## src/rtl/vline_pkg.sv

```systemverilog
// Shared constants for the vertical-line motion controller: FSM state encoding,
// screen Y limits, direction encoding and a saturating counter helper.
package vline_pkg;

  typedef enum logic [2:0] {
    S_IDLE   = 3'd0,
    S_LOAD   = 3'd1,
    S_ARM    = 3'd2,
    S_WAIT   = 3'd3,
    S_STEP   = 3'd4,
    S_PARKED = 3'd5
  } vline_state_e;

  localparam int unsigned Y_MIN  = 18;
  localparam int unsigned Y_MAX  = 487;
  localparam logic        DIR_UP = 1'b1;
  localparam logic        DIR_DW = 1'b0;

  function automatic logic [7:0] sat_inc8(input logic [7:0] v);
    return (v == 8'hFF) ? v : v + 8'd1;
  endfunction

endpackage

```

## src/rtl/vline_motion_ctrl_if.sv

```systemverilog
// Control/strobe bundle between the motion controller and its surroundings
// (frame timing, start/halt, counter limit flags in; counter strobes and status out).
interface vline_motion_ctrl_if;
  logic       frame_tick;
  logic       start;
  logic       halt;
  logic       dir_in;
  logic       at_top;
  logic       at_bot;
  logic       UP;
  logic       DW;
  logic       LD;
  logic       moving;
  logic       dir;
  logic [7:0] bounce_cnt;

  modport master (
    output frame_tick, start, halt, dir_in, at_top, at_bot,
    input  UP, DW, LD, moving, dir, bounce_cnt
  );

  modport slave (
    input  frame_tick, start, halt, dir_in, at_top, at_bot,
    output UP, DW, LD, moving, dir, bounce_cnt
  );
endinterface

```

## src/rtl/vline_frame_div.sv

```systemverilog
// 8-bit frame_tick divider: fire pulses on the tick that completes FRAME_DIV ticks.
// clr holds the count at zero whenever the controller is not waiting.
module vline_frame_div #(
  parameter int unsigned FRAME_DIV = 2
) (
  input  logic clk,
  input  logic reset,
  input  logic clr,
  input  logic tick,
  output logic fire
);

  logic [7:0] cnt_q, cnt_d;

  always_comb begin
    fire  = tick && (cnt_q == 8'(FRAME_DIV - 1));
    cnt_d = cnt_q;
    if (clr || fire) cnt_d = 8'd0;
    else if (tick)   cnt_d = cnt_q + 8'd1;
  end

  always_ff @(posedge clk) begin
    if (reset) cnt_q <= 8'd0;
    else       cnt_q <= cnt_d;
  end

endmodule

```

## src/rtl/vline_motion_ctrl.sv

```systemverilog
// Vertical-line motion controller: converts frame ticks and start/halt into UP/DW/LD
// strobes for the Y counter. Define VLINE_BOUNCE_EN to reverse at screen edges instead of parking.
module vline_motion_ctrl
  import vline_pkg::*;
#(
  parameter int unsigned FRAME_DIV = 2,
  parameter int unsigned STEP      = 1
) (
  input  logic                 clk,
  input  logic                 reset,
  vline_motion_ctrl_if.slave   bus
);

  vline_state_e state_q, state_d;
  logic [3:0]   step_q, step_d;
  logic         dir_q, dir_d;
  logic [7:0]   bounce_q, bounce_d;
  logic         ld_q, ld_d;
  logic         moving_q, moving_d;

  logic halt_act, both_hit, limit_hit, step_last, fire, strobe_ok;

  assign halt_act  = bus.halt && (state_q != S_IDLE);
  assign both_hit  = bus.at_top && bus.at_bot;
  assign limit_hit = (dir_q == DIR_UP) ? bus.at_top : bus.at_bot;
  assign step_last = (step_q == 4'(STEP - 1));

  vline_frame_div #(.FRAME_DIV(FRAME_DIV)) u_div (
    .clk   (clk),
    .reset (reset),
    .clr   ((state_q != S_WAIT) || halt_act),
    .tick  (bus.frame_tick && (state_q == S_WAIT) && !halt_act),
    .fire  (fire)
  );

  always_ff @(posedge clk) begin
    if (reset) begin
      state_q  <= S_IDLE;
      step_q   <= 4'd0;
      dir_q    <= 1'b0;
      bounce_q <= 8'd0;
      ld_q     <= 1'b0;
      moving_q <= 1'b0;
    end else begin
      state_q  <= state_d;
      step_q   <= step_d;
      dir_q    <= dir_d;
      bounce_q <= bounce_d;
      ld_q     <= ld_d;
      moving_q <= moving_d;
    end
  end

  always_comb begin
    state_d  = state_q;
    step_d   = step_q;
    dir_d    = dir_q;
    bounce_d = bounce_q;
    if (halt_act) begin
      state_d = S_IDLE;
    end else begin
      case (state_q)
        S_IDLE:   if (bus.start) state_d = S_LOAD;
        S_LOAD: begin
          dir_d    = bus.dir_in;
          bounce_d = 8'd0;
          state_d  = S_ARM;
        end
        S_ARM:    state_d = S_WAIT;
        S_WAIT: begin
          if (fire) begin
            step_d  = 4'd0;
            state_d = S_STEP;
          end
        end
        S_STEP: begin
          step_d = step_q + 4'd1;
          if (both_hit) begin
            state_d = S_PARKED;
          end else if (limit_hit) begin
`ifdef VLINE_BOUNCE_EN
            // The reversal cycle consumes a step; remaining steps go the other way.
            dir_d    = ~dir_q;
            bounce_d = sat_inc8(bounce_q);
            if (step_last) state_d = S_WAIT;
`else
            state_d = S_PARKED;
`endif
          end else if (step_last) begin
            state_d = S_WAIT;
          end
        end
        S_PARKED: if (bus.start) state_d = S_LOAD;
        default:  state_d = S_IDLE;
      endcase
    end
  end

  // Strobes are gated by the live limit flags and halt so no move is issued at the edge.
  always_comb begin
    strobe_ok = (state_q == S_STEP) && !halt_act && !both_hit && !limit_hit;
    ld_d      = (state_d == S_LOAD);
    moving_d  = (state_d == S_ARM) || (state_d == S_WAIT) || (state_d == S_STEP);
  end

  assign bus.UP         = strobe_ok && (dir_q == DIR_UP);
  assign bus.DW         = strobe_ok && (dir_q == DIR_DW);
  assign bus.LD         = ld_q;
  assign bus.moving     = moving_q;
  assign bus.dir        = dir_q;
  assign bus.bounce_cnt = bounce_q;

endmodule

```

## src/flat_wrapper.sv

```systemverilog
// flat-port wrapper written by rule: the top's interface ports become plain ports
module vline_motion_ctrl_flat import vline_pkg::*;
#(
  parameter int unsigned FRAME_DIV = 2,
  parameter int unsigned STEP      = 1
)
  (clk, reset, bus_frame_tick, bus_start, bus_halt, bus_dir_in, bus_at_top, bus_at_bot, bus_UP, bus_DW, bus_LD, bus_moving, bus_dir, bus_bounce_cnt);
  vline_motion_ctrl_if bus_i ();
  input  logic clk;
  input  logic reset;
  input wire logic [$bits(bus_i.frame_tick)-1:0] bus_frame_tick;
  input wire logic [$bits(bus_i.start)-1:0] bus_start;
  input wire logic [$bits(bus_i.halt)-1:0] bus_halt;
  input wire logic [$bits(bus_i.dir_in)-1:0] bus_dir_in;
  input wire logic [$bits(bus_i.at_top)-1:0] bus_at_top;
  input wire logic [$bits(bus_i.at_bot)-1:0] bus_at_bot;
  output wire logic [$bits(bus_i.UP)-1:0] bus_UP;
  output wire logic [$bits(bus_i.DW)-1:0] bus_DW;
  output wire logic [$bits(bus_i.LD)-1:0] bus_LD;
  output wire logic [$bits(bus_i.moving)-1:0] bus_moving;
  output wire logic [$bits(bus_i.dir)-1:0] bus_dir;
  output wire logic [$bits(bus_i.bounce_cnt)-1:0] bus_bounce_cnt;
  assign bus_i.frame_tick = bus_frame_tick;
  assign bus_i.start = bus_start;
  assign bus_i.halt = bus_halt;
  assign bus_i.dir_in = bus_dir_in;
  assign bus_i.at_top = bus_at_top;
  assign bus_i.at_bot = bus_at_bot;
  assign bus_UP = bus_i.UP;
  assign bus_DW = bus_i.DW;
  assign bus_LD = bus_i.LD;
  assign bus_moving = bus_i.moving;
  assign bus_dir = bus_i.dir;
  assign bus_bounce_cnt = bus_i.bounce_cnt;
  vline_motion_ctrl #(.FRAME_DIV(FRAME_DIV), .STEP(STEP)) u_core (.clk(clk), .reset(reset), .bus(bus_i));
endmodule
```

## config.mk

```make
export PLATFORM = asap7
export DESIGN_NAME = vline_motion_ctrl_flat
export DESIGN_NICKNAME = d
export VERILOG_FILES = /design/src/rtl/vline_pkg.sv /design/src/rtl/vline_motion_ctrl_if.sv /design/src/rtl/vline_frame_div.sv /design/src/rtl/vline_motion_ctrl.sv /design/src/flat_wrapper.sv
export SDC_FILE = /design/constraint.sdc
export NUM_CORES = 1
export LEC_CHECK = 0
export ABC_AREA = 1
export BUFFER_PORTS_ARGS = -buffer_cell BUFx2_ASAP7_75t_R
export CAP_MARGIN = 0
export CORE_MARGIN = 1
export CORE_UTILIZATION = 50
export CORNER = TC
export DETAILED_ROUTE_END_ITERATION = 8
export PLACE_DENSITY = 0.7
export REMOVE_ABC_BUFFERS = 1
export SLEW_MARGIN = 20
export SYNTH_ARGS = -nofsm -noshare
export SYNTH_HDL_FRONTEND = slang
export SYNTH_SLANG_ARGS = --single-unit
```

## constraint.sdc

```tcl
# times in ps, capacitances in fF
create_clock -name clk -period 550 [get_ports clk]
set_input_delay 55 -clock clk [delete_from_list [all_inputs] [get_ports clk]]
set_output_delay 55 -clock clk [all_outputs]
set_load 5 [all_outputs]
```

======== Word-level counts from Yosys, hierarchy flattened ========
Cells that the tools add are included.
operators by class
  div/mod/pow operators ................... 0
  multipliers ............................. 0
  add/subtract/negate cells ............... 2
  shift-type cells ........................ 0
  reduce and logical (&&, ||, !) cells .... 25
  $lt $le $gt $ge ......................... 0
  muxes and demuxes ....................... 10
  eq/ne operators ......................... 12
  bitwise gates (word level) .............. 2
operators with widths
  operator             count
  $mux 3               6
  $pmux 3 s5           1
  $eq 3x2->1 const B   4
  $logic_and 1x1->1    10
  $eq 3x3->1 const B   3
  $add 8x1->8 const B  1
  $eq 8x1->1 const B   1
  $pmux 4 s2           1
  $eq 3x1->1 const B   2
  $add 4x1->4 const B  1
  $logic_not 4->1      1
  $logic_or 1x1->1     4
  $mux 4               1
  $reduce_or 2->1      2
  $logic_not 1->1      3
  $logic_not 3->1      1
  $ne 3x2->1 const B   1
  $reduce_and 3->1     1
  $reduce_bool 3->1    1
  $ne 2x1->1 const B   1
  $not 1->1            2
  $reduce_and 2->1     1
  $reduce_bool 2->1    1
  $mux 1               1
word-level totals
  memory bits (writable) .................. 0
  logic and storage cells ................. 57
  memory bits (read-only) ................. 0
  input port bits ......................... 8
  bits in latches ......................... 0
  memories kept ........................... 0
  register bits ........................... 18

======== Logic depth before layout (Yosys ltp) ========
Gate-level depths: netlist of run 1.
  word-level depth ........................ 11
  mapped depth ............................ 9
  depth with buffers taken out ............ 9

======== Modules after synthesis ========
Synthesis of run 1 repeated with hierarchy kept, for this count alone.
second synthesis, totals
  cell total of the unflattened synthesis .. 178
  area total of the unflattened synthesis .. 20.879 µm²
modules (own cells, without submodules)
  module             cells an instance  seq. area each (µm²)  times used  area each (µm²)
  vline_motion_ctrl  124                2.916                 1           13.647
  vline_frame_div    54                 2.333                 1           7.232

======== Worst setup path before layout of run 1 ========
OpenSTA, ideal clock, no wires.
  path type ............................... flip-flop to output port
  start point ............................. register u_core.dir_q (netlist: u_core.bus.dir)
  end point ............................... output port bus_DW
  arrival ................................. 192.9 ps
  slack ................................... 302.1 ps
  buffers on the path ..................... 0
  cell stages (with the launch flop) ...... 6
  cells stage by stage .................... DFFHQNx1 -> INVx2 -> NOR2x1 -> NOR2x1 -> OR3x1 -> NOR2x1
on the way
  longest elaborated chain between the ends .. 4
RTL lines
  item                      line                      source
  start: declaration        vline_motion_ctrl.sv:16   logic dir_q, dir_d;
  start signal: assignment  vline_motion_ctrl.sv:47   dir_q <= dir_d;
  $mux 1                    vline_motion_ctrl.sv:25   assign limit_hit = (dir_q == DIR_UP) ? bus.at_top : bus.at_bot;
  $logic_not 1->1           vline_motion_ctrl.sv:101  strobe_ok = (state_q == S_STEP) && !halt_act && !both_hit && !limit_hit;
  $logic_and 1x1->1         vline_motion_ctrl.sv:101
  $logic_and 1x1->1 (*)     vline_motion_ctrl.sv:107  assign bus.DW = strobe_ok && (dir_q == DIR_DW);
  end: declaration          flat_wrapper.sv:18        output wire logic [$bits(bus_i.DW)-1:0] bus_DW;
Every way passes the cells marked *; elsewhere a longest branch is shown, timed or not.

======== Worst setup path in the final report of run 1 ========
  start point ............................. register u_core.state_q[0]
  end point ............................... output port bus_UP
on the way
  longest elaborated chain between the ends .. 7
RTL lines
  item                                 line                      source
  start: declaration                   vline_motion_ctrl.sv:14   vline_state_e state_q, state_d;
  start signal: assignment             vline_motion_ctrl.sv:45   state_q <= state_d;
  $reduce_bool 3->1                    vline_motion_ctrl.sv:23   assign halt_act = bus.halt && (state_q != S_IDLE);
  $logic_and 1x1->1                    vline_motion_ctrl.sv:23
  $logic_not 1->1                      vline_motion_ctrl.sv:101
  $logic_and 1x1->1 (*) (3 in series)  vline_motion_ctrl.sv:101
  $logic_and 1x1->1 (*)                vline_motion_ctrl.sv:106  assign bus.UP = strobe_ok && (dir_q == DIR_UP);
  end: declaration                     flat_wrapper.sv:17        output wire logic [$bits(bus_i.UP)-1:0] bus_UP;
Marked as above.

==> results of run 1 <==
-- cell families after synthesis --
kind of cell / after synthesis / share of synthesized area, %
buffers and inverters: 39 / 12.22
XOR/XNOR: 4 / 3.200
AND/OR/NAND/NOR: 72 / 38.25
AO/OA/AOI/OAI: 35 / 19.93
flip-flops: 18 / 26.18
other: 1 / 0.2182
-- metrics by stage --
step / hold slack (ps) / total power (µW)
after global placement: 72.22 / 62.52
after floorplan: 49.71 / 59.20
after CTS: 26.90 / 78.73
after global routing: 25.27 / 80.76
after detailed placement: 71.84 / 62.69
final: 27.86 / 78.28
-- power breakdown --
group / leakage [µW] / switching, µW / internal, µW
combinational: 0.0132 / 12.6 / 5.41
sequential: 0.00396 / 2.24 / 40.6
clock: 0.000205 / 11.6 / 5.71
-- Yosys cell counts (all sizes together) --
| cell type | count |
|---|---|
| OAI21 | 13 |
| AOI211 | 1 |
| BUF | 12 |
| OA211 | 1 |
| TIELO | 1 |
| DFFHQN | 18 |
| AO21 | 4 |
| NAND3 | 7 |
| AND4 | 1 |
| XOR2 | 4 |
| AND2 | 4 |
| OR3 | 2 |
| NOR2 | 29 |
| NAND2 | 19 |
| OR2 | 1 |
| INV | 27 |
| NOR3 | 3 |
| AND3 | 3 |
| AOI21 | 14 |
| OA21 | 2 |
| OR4 | 3 |
-- cell type report --
type                       count  area, µm²  area share, %
clock buffer                   3     0.2187          1.008
inverter                      27      1.356          6.250
multi-input combinational    111      12.31          56.72
sequential                    18      5.249          24.19
tap                           46      1.341          6.183
tie                            8     0.3499          1.613
timing repair buffer          12     0.8748          4.032
-- placed cells by master, fill, tap and decap left out, drive strengths merged, types with 2 or more instances in the layout --
cell type and count:
DFFHQN 18, AND2 4, BUF 15, AOI21 14, NOR3 3, OR3 2, AND3 3, OA21 2
OR4 3, TIELO 8, OAI21 13, NAND2 19, NOR2 29, INV 27, AO21 4, XOR2 4
NAND3 7
-- state kept, by name, indices dropped and copies added, names as in the netlist --
name and flops:
u_core.u_div.cnt_q 8, u_core.step_q 4, u_core.state_q 3, u_core.bus.LD 1, u_core.bus.dir 1, u_core.bus.moving 1
-- worst max-delay path by stage --
stage                                       startpoint     end  depth (start not counted)
after CTS                 u_core.state_q[0]$_SDFF_PP0_  bus_UP                          6
final                     u_core.state_q[0]$_SDFF_PP0_  bus_UP                          6
after global routing      u_core.state_q[0]$_SDFF_PP0_  bus_UP                          6
after floorplan           u_core.state_q[1]$_SDFF_PP0_  bus_DW                          5
after global placement    u_core.state_q[0]$_SDFF_PP0_  bus_UP                          6
after detailed placement  u_core.state_q[0]$_SDFF_PP0_  bus_UP                          6
-- per-layer routing --
layer	routed length, µm	vias up	share of wire [%]	track usage (%)
M7	0	-	0	0
M6	0	0	0	0
M5	10	0	3.4	2.605
M4	24	12	8.1	1.573
M3	137	46	46	10.47
M2	125	691	42	13.76
M1	-	536	-	-
==> flow_metrics.tcl, run 1 <==
set metrics [dict create \
    vias 1285 \
    skew_ps 4.595 \
    wl_per_cell_um 1.320 \
    clk_latency_ps 46 \
    utilization_pct 55.77 \
    htreeDepth 1 \
    grt_pass1_wl_um 503 \
    ff2ff_path_depth 7 \
    power_density_mw_per_mm2 3608 \
    grt_max_degree 10 \
    synth_top_area_cell "DFFHQNx1" \
    worst_path_dominant_cell_family "simple AND/OR/NAND/NOR gates" \
    fmax_mhz 2887 \
    worstReg2RegEnd "u_core.step_q[2]$_SDFFE_PP0P_" \
    layout.nets 189 \
    fp.coreArea_um2 38.90 \
    drv_slew 0 \
    die_h_um 8.332 \
    synth.top_cell.area_share_pct 26.18 \
    crit_fanout 6 \
    drtPass1Iterations 2 \
    initial_core_util_pct 51.54 \
    cap_violations 0 \
    period_share_pct 62.97 \
    setup_ws_ps 203.7 \
    r2r_slack_ps 275 \
    cts_made_buffers 3 \
    cp_slowest_cell "DFFHQNx1" \
    fillers 218 \
    place_hpwl_um 250 \
    drive_gt1_share_pct 21.79 \
    grt_usage_pct 5.784 \
    wl_um 297 \
    dp.cells 222 \
    end_kind "primary output" \
    cts_root_buffer "BUFx2" \
    slowest_delay_ps 87 \
    synthTopCellsByArea "DFFHQNx1, NOR2x1, NAND2x1" \
    rsz0062_at_grt "false" \
    cts_hold_buffers 0 \
    die_area_um2 69.42 \
    cp.required_ps 495 \
    drtIter0Drc 17 \
    die-width_um 8.332 \
    numPortBuffers 12 \
    stdcell_count 225 \
    area_growth_pct 8.221 \
    viasPerCell 5.711 \
    globalplace.congestion 0.4966 \
    run_status "complete, no violations" \
    postCtsSetupBuffers 0 \
    ctsResizeCount 0 \
    hold_end "u_core.step_q[1]$_SDFFE_PP0P_" \
    critPathKind "register to primary output" \
    cts_tree "built" \
    post_dp_cell_area_um2 21.48 \
    tns_ps 0 \
    yosysUniqueCellTypes 28 \
    clock_tree.buffer_depth 2 \
    period_needed_ps 346.3 \
    grt_overflow 0 \
    relSlewSlack_pct 70.73 \
    hold_class "input port to register" \
    drc_errors 0 \
    syn_inst 169 \
    syn_area_um2 20.05 \
    peakVddDrop_uv 1006 \
    place_ws_ps 257.1 \
    worst-path-buf-inv 2 \
    fp-row-count 23 \
    ios 21 \
    hold_depth 2 \
    yosysWarnings 1 \
    cp-start-kind "register" \
    final_cell_area_um2 21.70 \
    grt_pass1_vias 1186 \
    hold_violations 0 \
    avgSynthCellArea_um2 0.1186 \
    clkTransAtPathRegs_ps 29 \
    leakage_uw 0.01738 \
    ys_ff_latch 18 \
    worst_ep_arrival_time_ps 291 \
    crit_path_cell_trace "NAND2x1, NOR2x2, INVx3, OR3x1, NOR2x1, BUFx2" \
    r2r_start "u_core.state_q[0]$_SDFF_PP0_" \
    postRouteAntennaNets 0 \
    hold_start "reset" \
    tightest_slew_ps 93.66 \
    setup_viol 0 \
    n_antenna_cell 0 \
    ys_seq_area_share_pct 26.18 \
    cts_sinks 18 \
]
Note: power is estimated with default switching activity, not from simulation.
==> run 2, diff against run 1 <==
Clock period 550 ps to 360 ps, I/O delays scaled along.
==> run 2 against run 1 <==
Effect of this change: sequential power is 52% higher; cell area is 0.54% higher; sequential cell count stayed put; via count is 3.3% lower; critical path type unchanged; non-clock buffer count stayed put; routed wire length is 0.34% lower; core utilization is 0.30 points higher; count of clock-buffer cells in the layout is 1 higher; critical path depth stayed put; setup slack worse by 170 ps; die area stayed put.
==> flow_metrics.tcl, run 2 (synthesis gave the netlist of run 1 again) <==
set metrics [dict create \
    run_status "complete, no violations" \
    tightest_slew_ps 94.55 \
    largest-register "u_core.u_div.cnt_q" \
    viasPerCell 5.496 \
    area_growth_pct 8.803 \
    fp-row-count 23 \
    initial_core_util_pct 51.54 \
    r2r_start "u_core.state_q[0]$_SDFF_PP0_" \
    regArea_um2 5.249 \
    cap_violations 0 \
    wl_per_cell_um 1.310 \
    vias 1242 \
    n_antenna_cell 0 \
    worst_ep_arrival_time_ps 295 \
    postCtsSetupBuffers 0 \
    wl_um 296 \
    htreeDepth 1 \
    layout.nets 189 \
    whs_ps 6.540 \
    cts_hold_buffers 0 \
    die_area_um2 69.42 \
    drtPass1Iterations 2 \
    postRouteAntennaNets 0 \
    grt_overflow 0 \
    hold_class "input port to register" \
    grt_pass1_wl_um 526 \
    period_needed_ps 331.2 \
    fmax_mhz 3019 \
    fp.coreArea_um2 38.90 \
    hold_end "u_core.step_q[2]$_SDFFE_PP0P_" \
    cp.required_ps 324 \
    route.m3.wl_um 138 \
    globalplace.congestion 0.4928 \
    largest_reg_flops 8 \
    drv_slew 0 \
    relSlewSlack_pct 70.45 \
    cts_tree "built" \
    hold_violations 0 \
    layout_common_cells "NOR2x1, INVx1, NAND2x1" \
    place_hpwl_um 252.7 \
    end_kind "primary output" \
    peakVddDrop_uv 1519 \
    cts_sinks 18 \
    cts_made_buffers 3 \
    drc_errors 0 \
    r2r_slack_ps 81 \
    period_share_pct 92.01 \
    route.layer.m2.wl_um 127 \
    grt_max_degree 11 \
    critPathKind "register to primary output" \
    drive_gt1_share_pct 22.22 \
    die_h_um 8.332 \
    wl_m4_um 22 \
    worstReg2RegEnd "u_core.step_q[2]$_SDFFE_PP0P_" \
    hold_start "reset" \
    ios 21 \
    fillers 235 \
    skew_ps 3.780 \
    clkTransAtPathRegs_ps 34 \
    power_density_mw_per_mm2 5787 \
    reg.largest.list "u_core.u_div.cnt_q (8), u_core.step_q (4), u_core.state_q (3)" \
    tns_ps 0 \
    grt_usage_pct 5.864 \
    cp-start-kind "register" \
    clk_latency_ps 46 \
    cts_root_buffer "BUFx2" \
    multi_input_area_um2 12.31 \
    die-width_um 8.332 \
    clock_tree.buffer_depth 2 \
    numPortBuffers 12 \
    setup_viol 0 \
    drtIter0Drc 16 \
    rsz0062_at_grt "false" \
    leakage_uw 0.01752 \
    layout_commonest_cell "NOR2x1" \
    hold_depth 2 \
    utilization_pct 56.07 \
    crit_fanout 6 \
    ff2ff_path_depth 7 \
    grt_pass1_vias 1237 \
    ctsResizeCount 0 \
]
## run 2: cell types whose count changed in the layout (fill, tap and decap cells not counted), sizes merged
cell  before  now
BUF       15   16
## run 2: cell type report
type	instances	share of cell area [%]
clock buffer	4	1.537
inverter	27	6.217
multi-input combinational	111	56.42
sequential	18	24.06
tap	46	6.150
tie	8	1.604
timing repair buffer	12	4.011
## run 2: how the worst max path moves through the flow
stage | to | cells past startpoint | start
6_report | bus_DW | 6 | u_core.state_q[1]$_SDFF_PP0_
5_1_grt | bus_DW | 6 | u_core.state_q[1]$_SDFF_PP0_
4_1_cts | bus_DW | 6 | u_core.state_q[1]$_SDFF_PP0_
3_5_place_dp | u_core.step_q[2]$_SDFFE_PP0P_ | 7 | u_core.state_q[0]$_SDFF_PP0_
3_3_place_gp | u_core.step_q[3]$_SDFFE_PP0P_ | 7 | u_core.state_q[0]$_SDFF_PP0_
2_1_floorplan | u_core.step_q[0]$_SDFFE_PP0P_ | 7 | u_core.state_q[0]$_SDFF_PP0_
## run 2: per-stage QoR
stage	area [µm²]	cells	setup slack (ps)	power, µW
6_report	21.81	226	28.77	126.2
3_5_place_dp	21.48	222	82.03	95.79
4_1_cts	21.81	226	27.72	127.2
3_3_place_gp	21.48	222	85.22	95.47
5_1_grt	21.81	226	19.24	130.1
2_1_floorplan	19.26	164	101.9	90.44
## run 2: layer usage
| layer | GRT usage (%) | up-vias | share of wire, % |
|---|---|---|---|
| M2 | 13.65 | 651 | 43 |
| M5 | 1.970 | 0 | 2.7 |
| M7 | 0 | - | 0 |
| M6 | 0 | 0 | 0 |
| M3 | 11.32 | 44 | 47 |
| M1 | - | 536 | - |
| M4 | 1.633 | 11 | 7.4 |
## run 2: power by group
part           internal [µW]  total (µW)  leakage, µW  switching, µW
Clock                   13.7        33.2     0.000341           19.5
Sequential              62.0        65.4      0.00396           3.39
Combinational           8.26        27.6       0.0132           19.3
Total                   84.0         126       0.0175           42.2
## run 2: critical path, cell delays in order (launching register included)
cell	delay, ps
DFFHQNx1	91
NAND2x1	29
NOR2x2	27
INVx3	20
OR3x1	38
NOR2x1	13
BUFx2	28
==> run 3, diff against run 2 <==
Settings changed: CORE_UTILIZATION 50 to 26, PLACE_DENSITY 0.7 to 0.42.
==> run 3 against run 2 <==
Effect of this change: total power is 5.2% lower; sequential cell count stayed put; sequential share of layout area is 0.44 points lower; final cell count is 7.5% higher; cell area is 1.9% higher; clock skew is 0.44 ps higher; critical path type unchanged.
==> flow_metrics.tcl, run 3 (synthesis gave the netlist of run 1 again) <==
set metrics [dict create \
    run_status "complete, no violations" \
    fp.coreArea_um2 75.58 \
    layout.nets 189 \
    largest-register "u_core.u_div.cnt_q" \
    peakVddDrop_uv 1437 \
    grt_pass1_wl_um 549 \
    die_h_um 10.78 \
    reg.largest.list "u_core.u_div.cnt_q (8), u_core.step_q (4), u_core.state_q (3)" \
    place_ws_ps 81.30 \
    cts_hold_buffers 0 \
    htreeDepth 1 \
    fp-row-count 32 \
    relSlewSlack_pct 69.82 \
    largest_reg_flops 8 \
    hold_violations 0 \
    setup_viol 0 \
    cts_root_buffer "BUFx2" \
    drv_slew 0 \
    drc_errors 0 \
    tns_ps 0 \
    slowest_delay_ps 91 \
    route.layer.m2.wl_um 133 \
    drtIter0Drc 24 \
    wl_m4_um 21 \
    crit_path_cell_trace "NAND2x1, NOR2x2, INVx3, OR3x1, NOR2x1, BUFx2" \
    clock_tree.buffer_depth 2 \
    ios 21 \
    die-width_um 10.78 \
    crit_fanout 6 \
    period_share_pct 91.28 \
    fmax_mhz 3043 \
    postCtsSetupBuffers 0 \
    setup_ws_ps 31.39 \
    area_growth_pct 10.84 \
    n_antenna_cell 0 \
    fillers 355 \
    clk_latency_ps 45 \
    vias 1238 \
    layout_commonest_cell "NOR2x1" \
    cp_slowest_cell "DFFHQNx1" \
    tightest_slew_ps 96.59 \
    clkTransAtPathRegs_ps 29 \
    drtPass1Iterations 3 \
    grt_usage_pct 3.797 \
    grt_overflow 0 \
    wl_per_cell_um 1.325 \
    cap_violations 0 \
    grt_max_degree 10 \
    ctsResizeCount 0 \
    leakage_uw 0.01738 \
    finalPower_uw 119.7 \
    cp.required_ps 324 \
    initial_core_util_pct 26.52 \
    period_needed_ps 328.6 \
    wl_um 322 \
    globalplace.congestion 0.5223 \
    rsz0062_at_grt "false" \
    cp-start-kind "register" \
    drive_gt1_share_pct 21.79 \
    viasPerCell 5.095 \
    hold_class "input port to register" \
    critPathKind "register to primary output" \
    die_area_um2 116.2 \
    r2r_slack_ps 84 \
    numPortBuffers 12 \
    end_kind "primary output" \
    cts_made_buffers 3 \
    postRouteAntennaNets 0 \
    skew_ps 4.221 \
    grt_pass1_vias 1244 \
    worst_ep_arrival_time_ps 293 \
    cts_sinks 18 \
    layout_common_cells "NOR2x1, INVx1, NAND2x1" \
    power_density_mw_per_mm2 5386 \
    route.m3.wl_um 155 \
    whs_ps 9.264 \
    place_hpwl_um 275 \
    cts_tree "built" \
]
==> run 3: cell count changes in the layout (fill, tap and decap cells not counted) <==
cell    before  now
BUFx4f       1    0
==> run 3: cell type report <==
| cell class | instances | area (µm²) | area share (%) |
|---|---|---|---|
| repair buffers | 12 | 0.8748 | 3.937 |
| tie cells | 8 | 0.3499 | 1.575 |
| inverters | 27 | 1.356 | 6.102 |
| flip-flops and latches | 18 | 5.249 | 23.62 |
| clock buffers | 3 | 0.2187 | 0.9843 |
| multi-input cells | 111 | 12.31 | 55.38 |
| well taps | 64 | 1.866 | 8.399 |
==> run 3: where the power goes <==
group / internal (µW) / switching [µW] / total, µW / leakage, µW
Combinational: 8.27 / 19.3 / 27.6 / 0.0132
Clock: 8.73 / 17.9 / 26.6 / 0.000205
Sequential: 62.1 / 3.41 / 65.5 / 0.00396
Total: 79.1 / 40.6 / 120 / 0.0174
==> run 3: worst max-delay path, delay by kind of cell (launching register included) <==
| kind | cells | cell delay (ps) |
|---|---|---|
| AND/OR/NAND/NOR | 4 | 106 |
| flip-flops | 1 | 91 |
| buffers and inverters | 2 | 49 |
==> run 3: routing by layer <==
metal / GRT usage [%] / up-vias / part of all wire (%)
M3: 7.153 / 35 / 48
M5: 1.630 / 0 / 3.7
M1: - / 535 / -
M7: 0 / - / 0
M2: 8.269 / 656 / 41
M4: 1.569 / 12 / 6.5
M6: 0 / 0 / 0
==> run 3: per-stage QoR <==
stage / cell area (µm²) / util [%] / instances
CTS: 22.22 / 29.40 / 243
detailed placement: 22.00 / 29.11 / 240
global placement: 22.00 / 29.11 / 240
global route: 22.22 / 29.40 / 243
floorplan: 19.26 / - / 164
finish: 22.22 / 29.40 / 243
==> run 3: path summary, 6_finish.rpt <==
path | to | start | cells past startpoint
worst min register to register | u_core.u_div.cnt_q[6]$_SDFFE_PP0P_ | u_core.u_div.cnt_q[6]$_SDFFE_PP0P_ | 2
worst min-delay path | u_core.step_q[2]$_SDFFE_PP0P_ | reset | 2
worst max-delay path | bus_UP | u_core.state_q[1]$_SDFF_PP0_ | 6
worst max register to register | u_core.step_q[1]$_SDFFE_PP0P_ | u_core.state_q[1]$_SDFF_PP0_ | 7
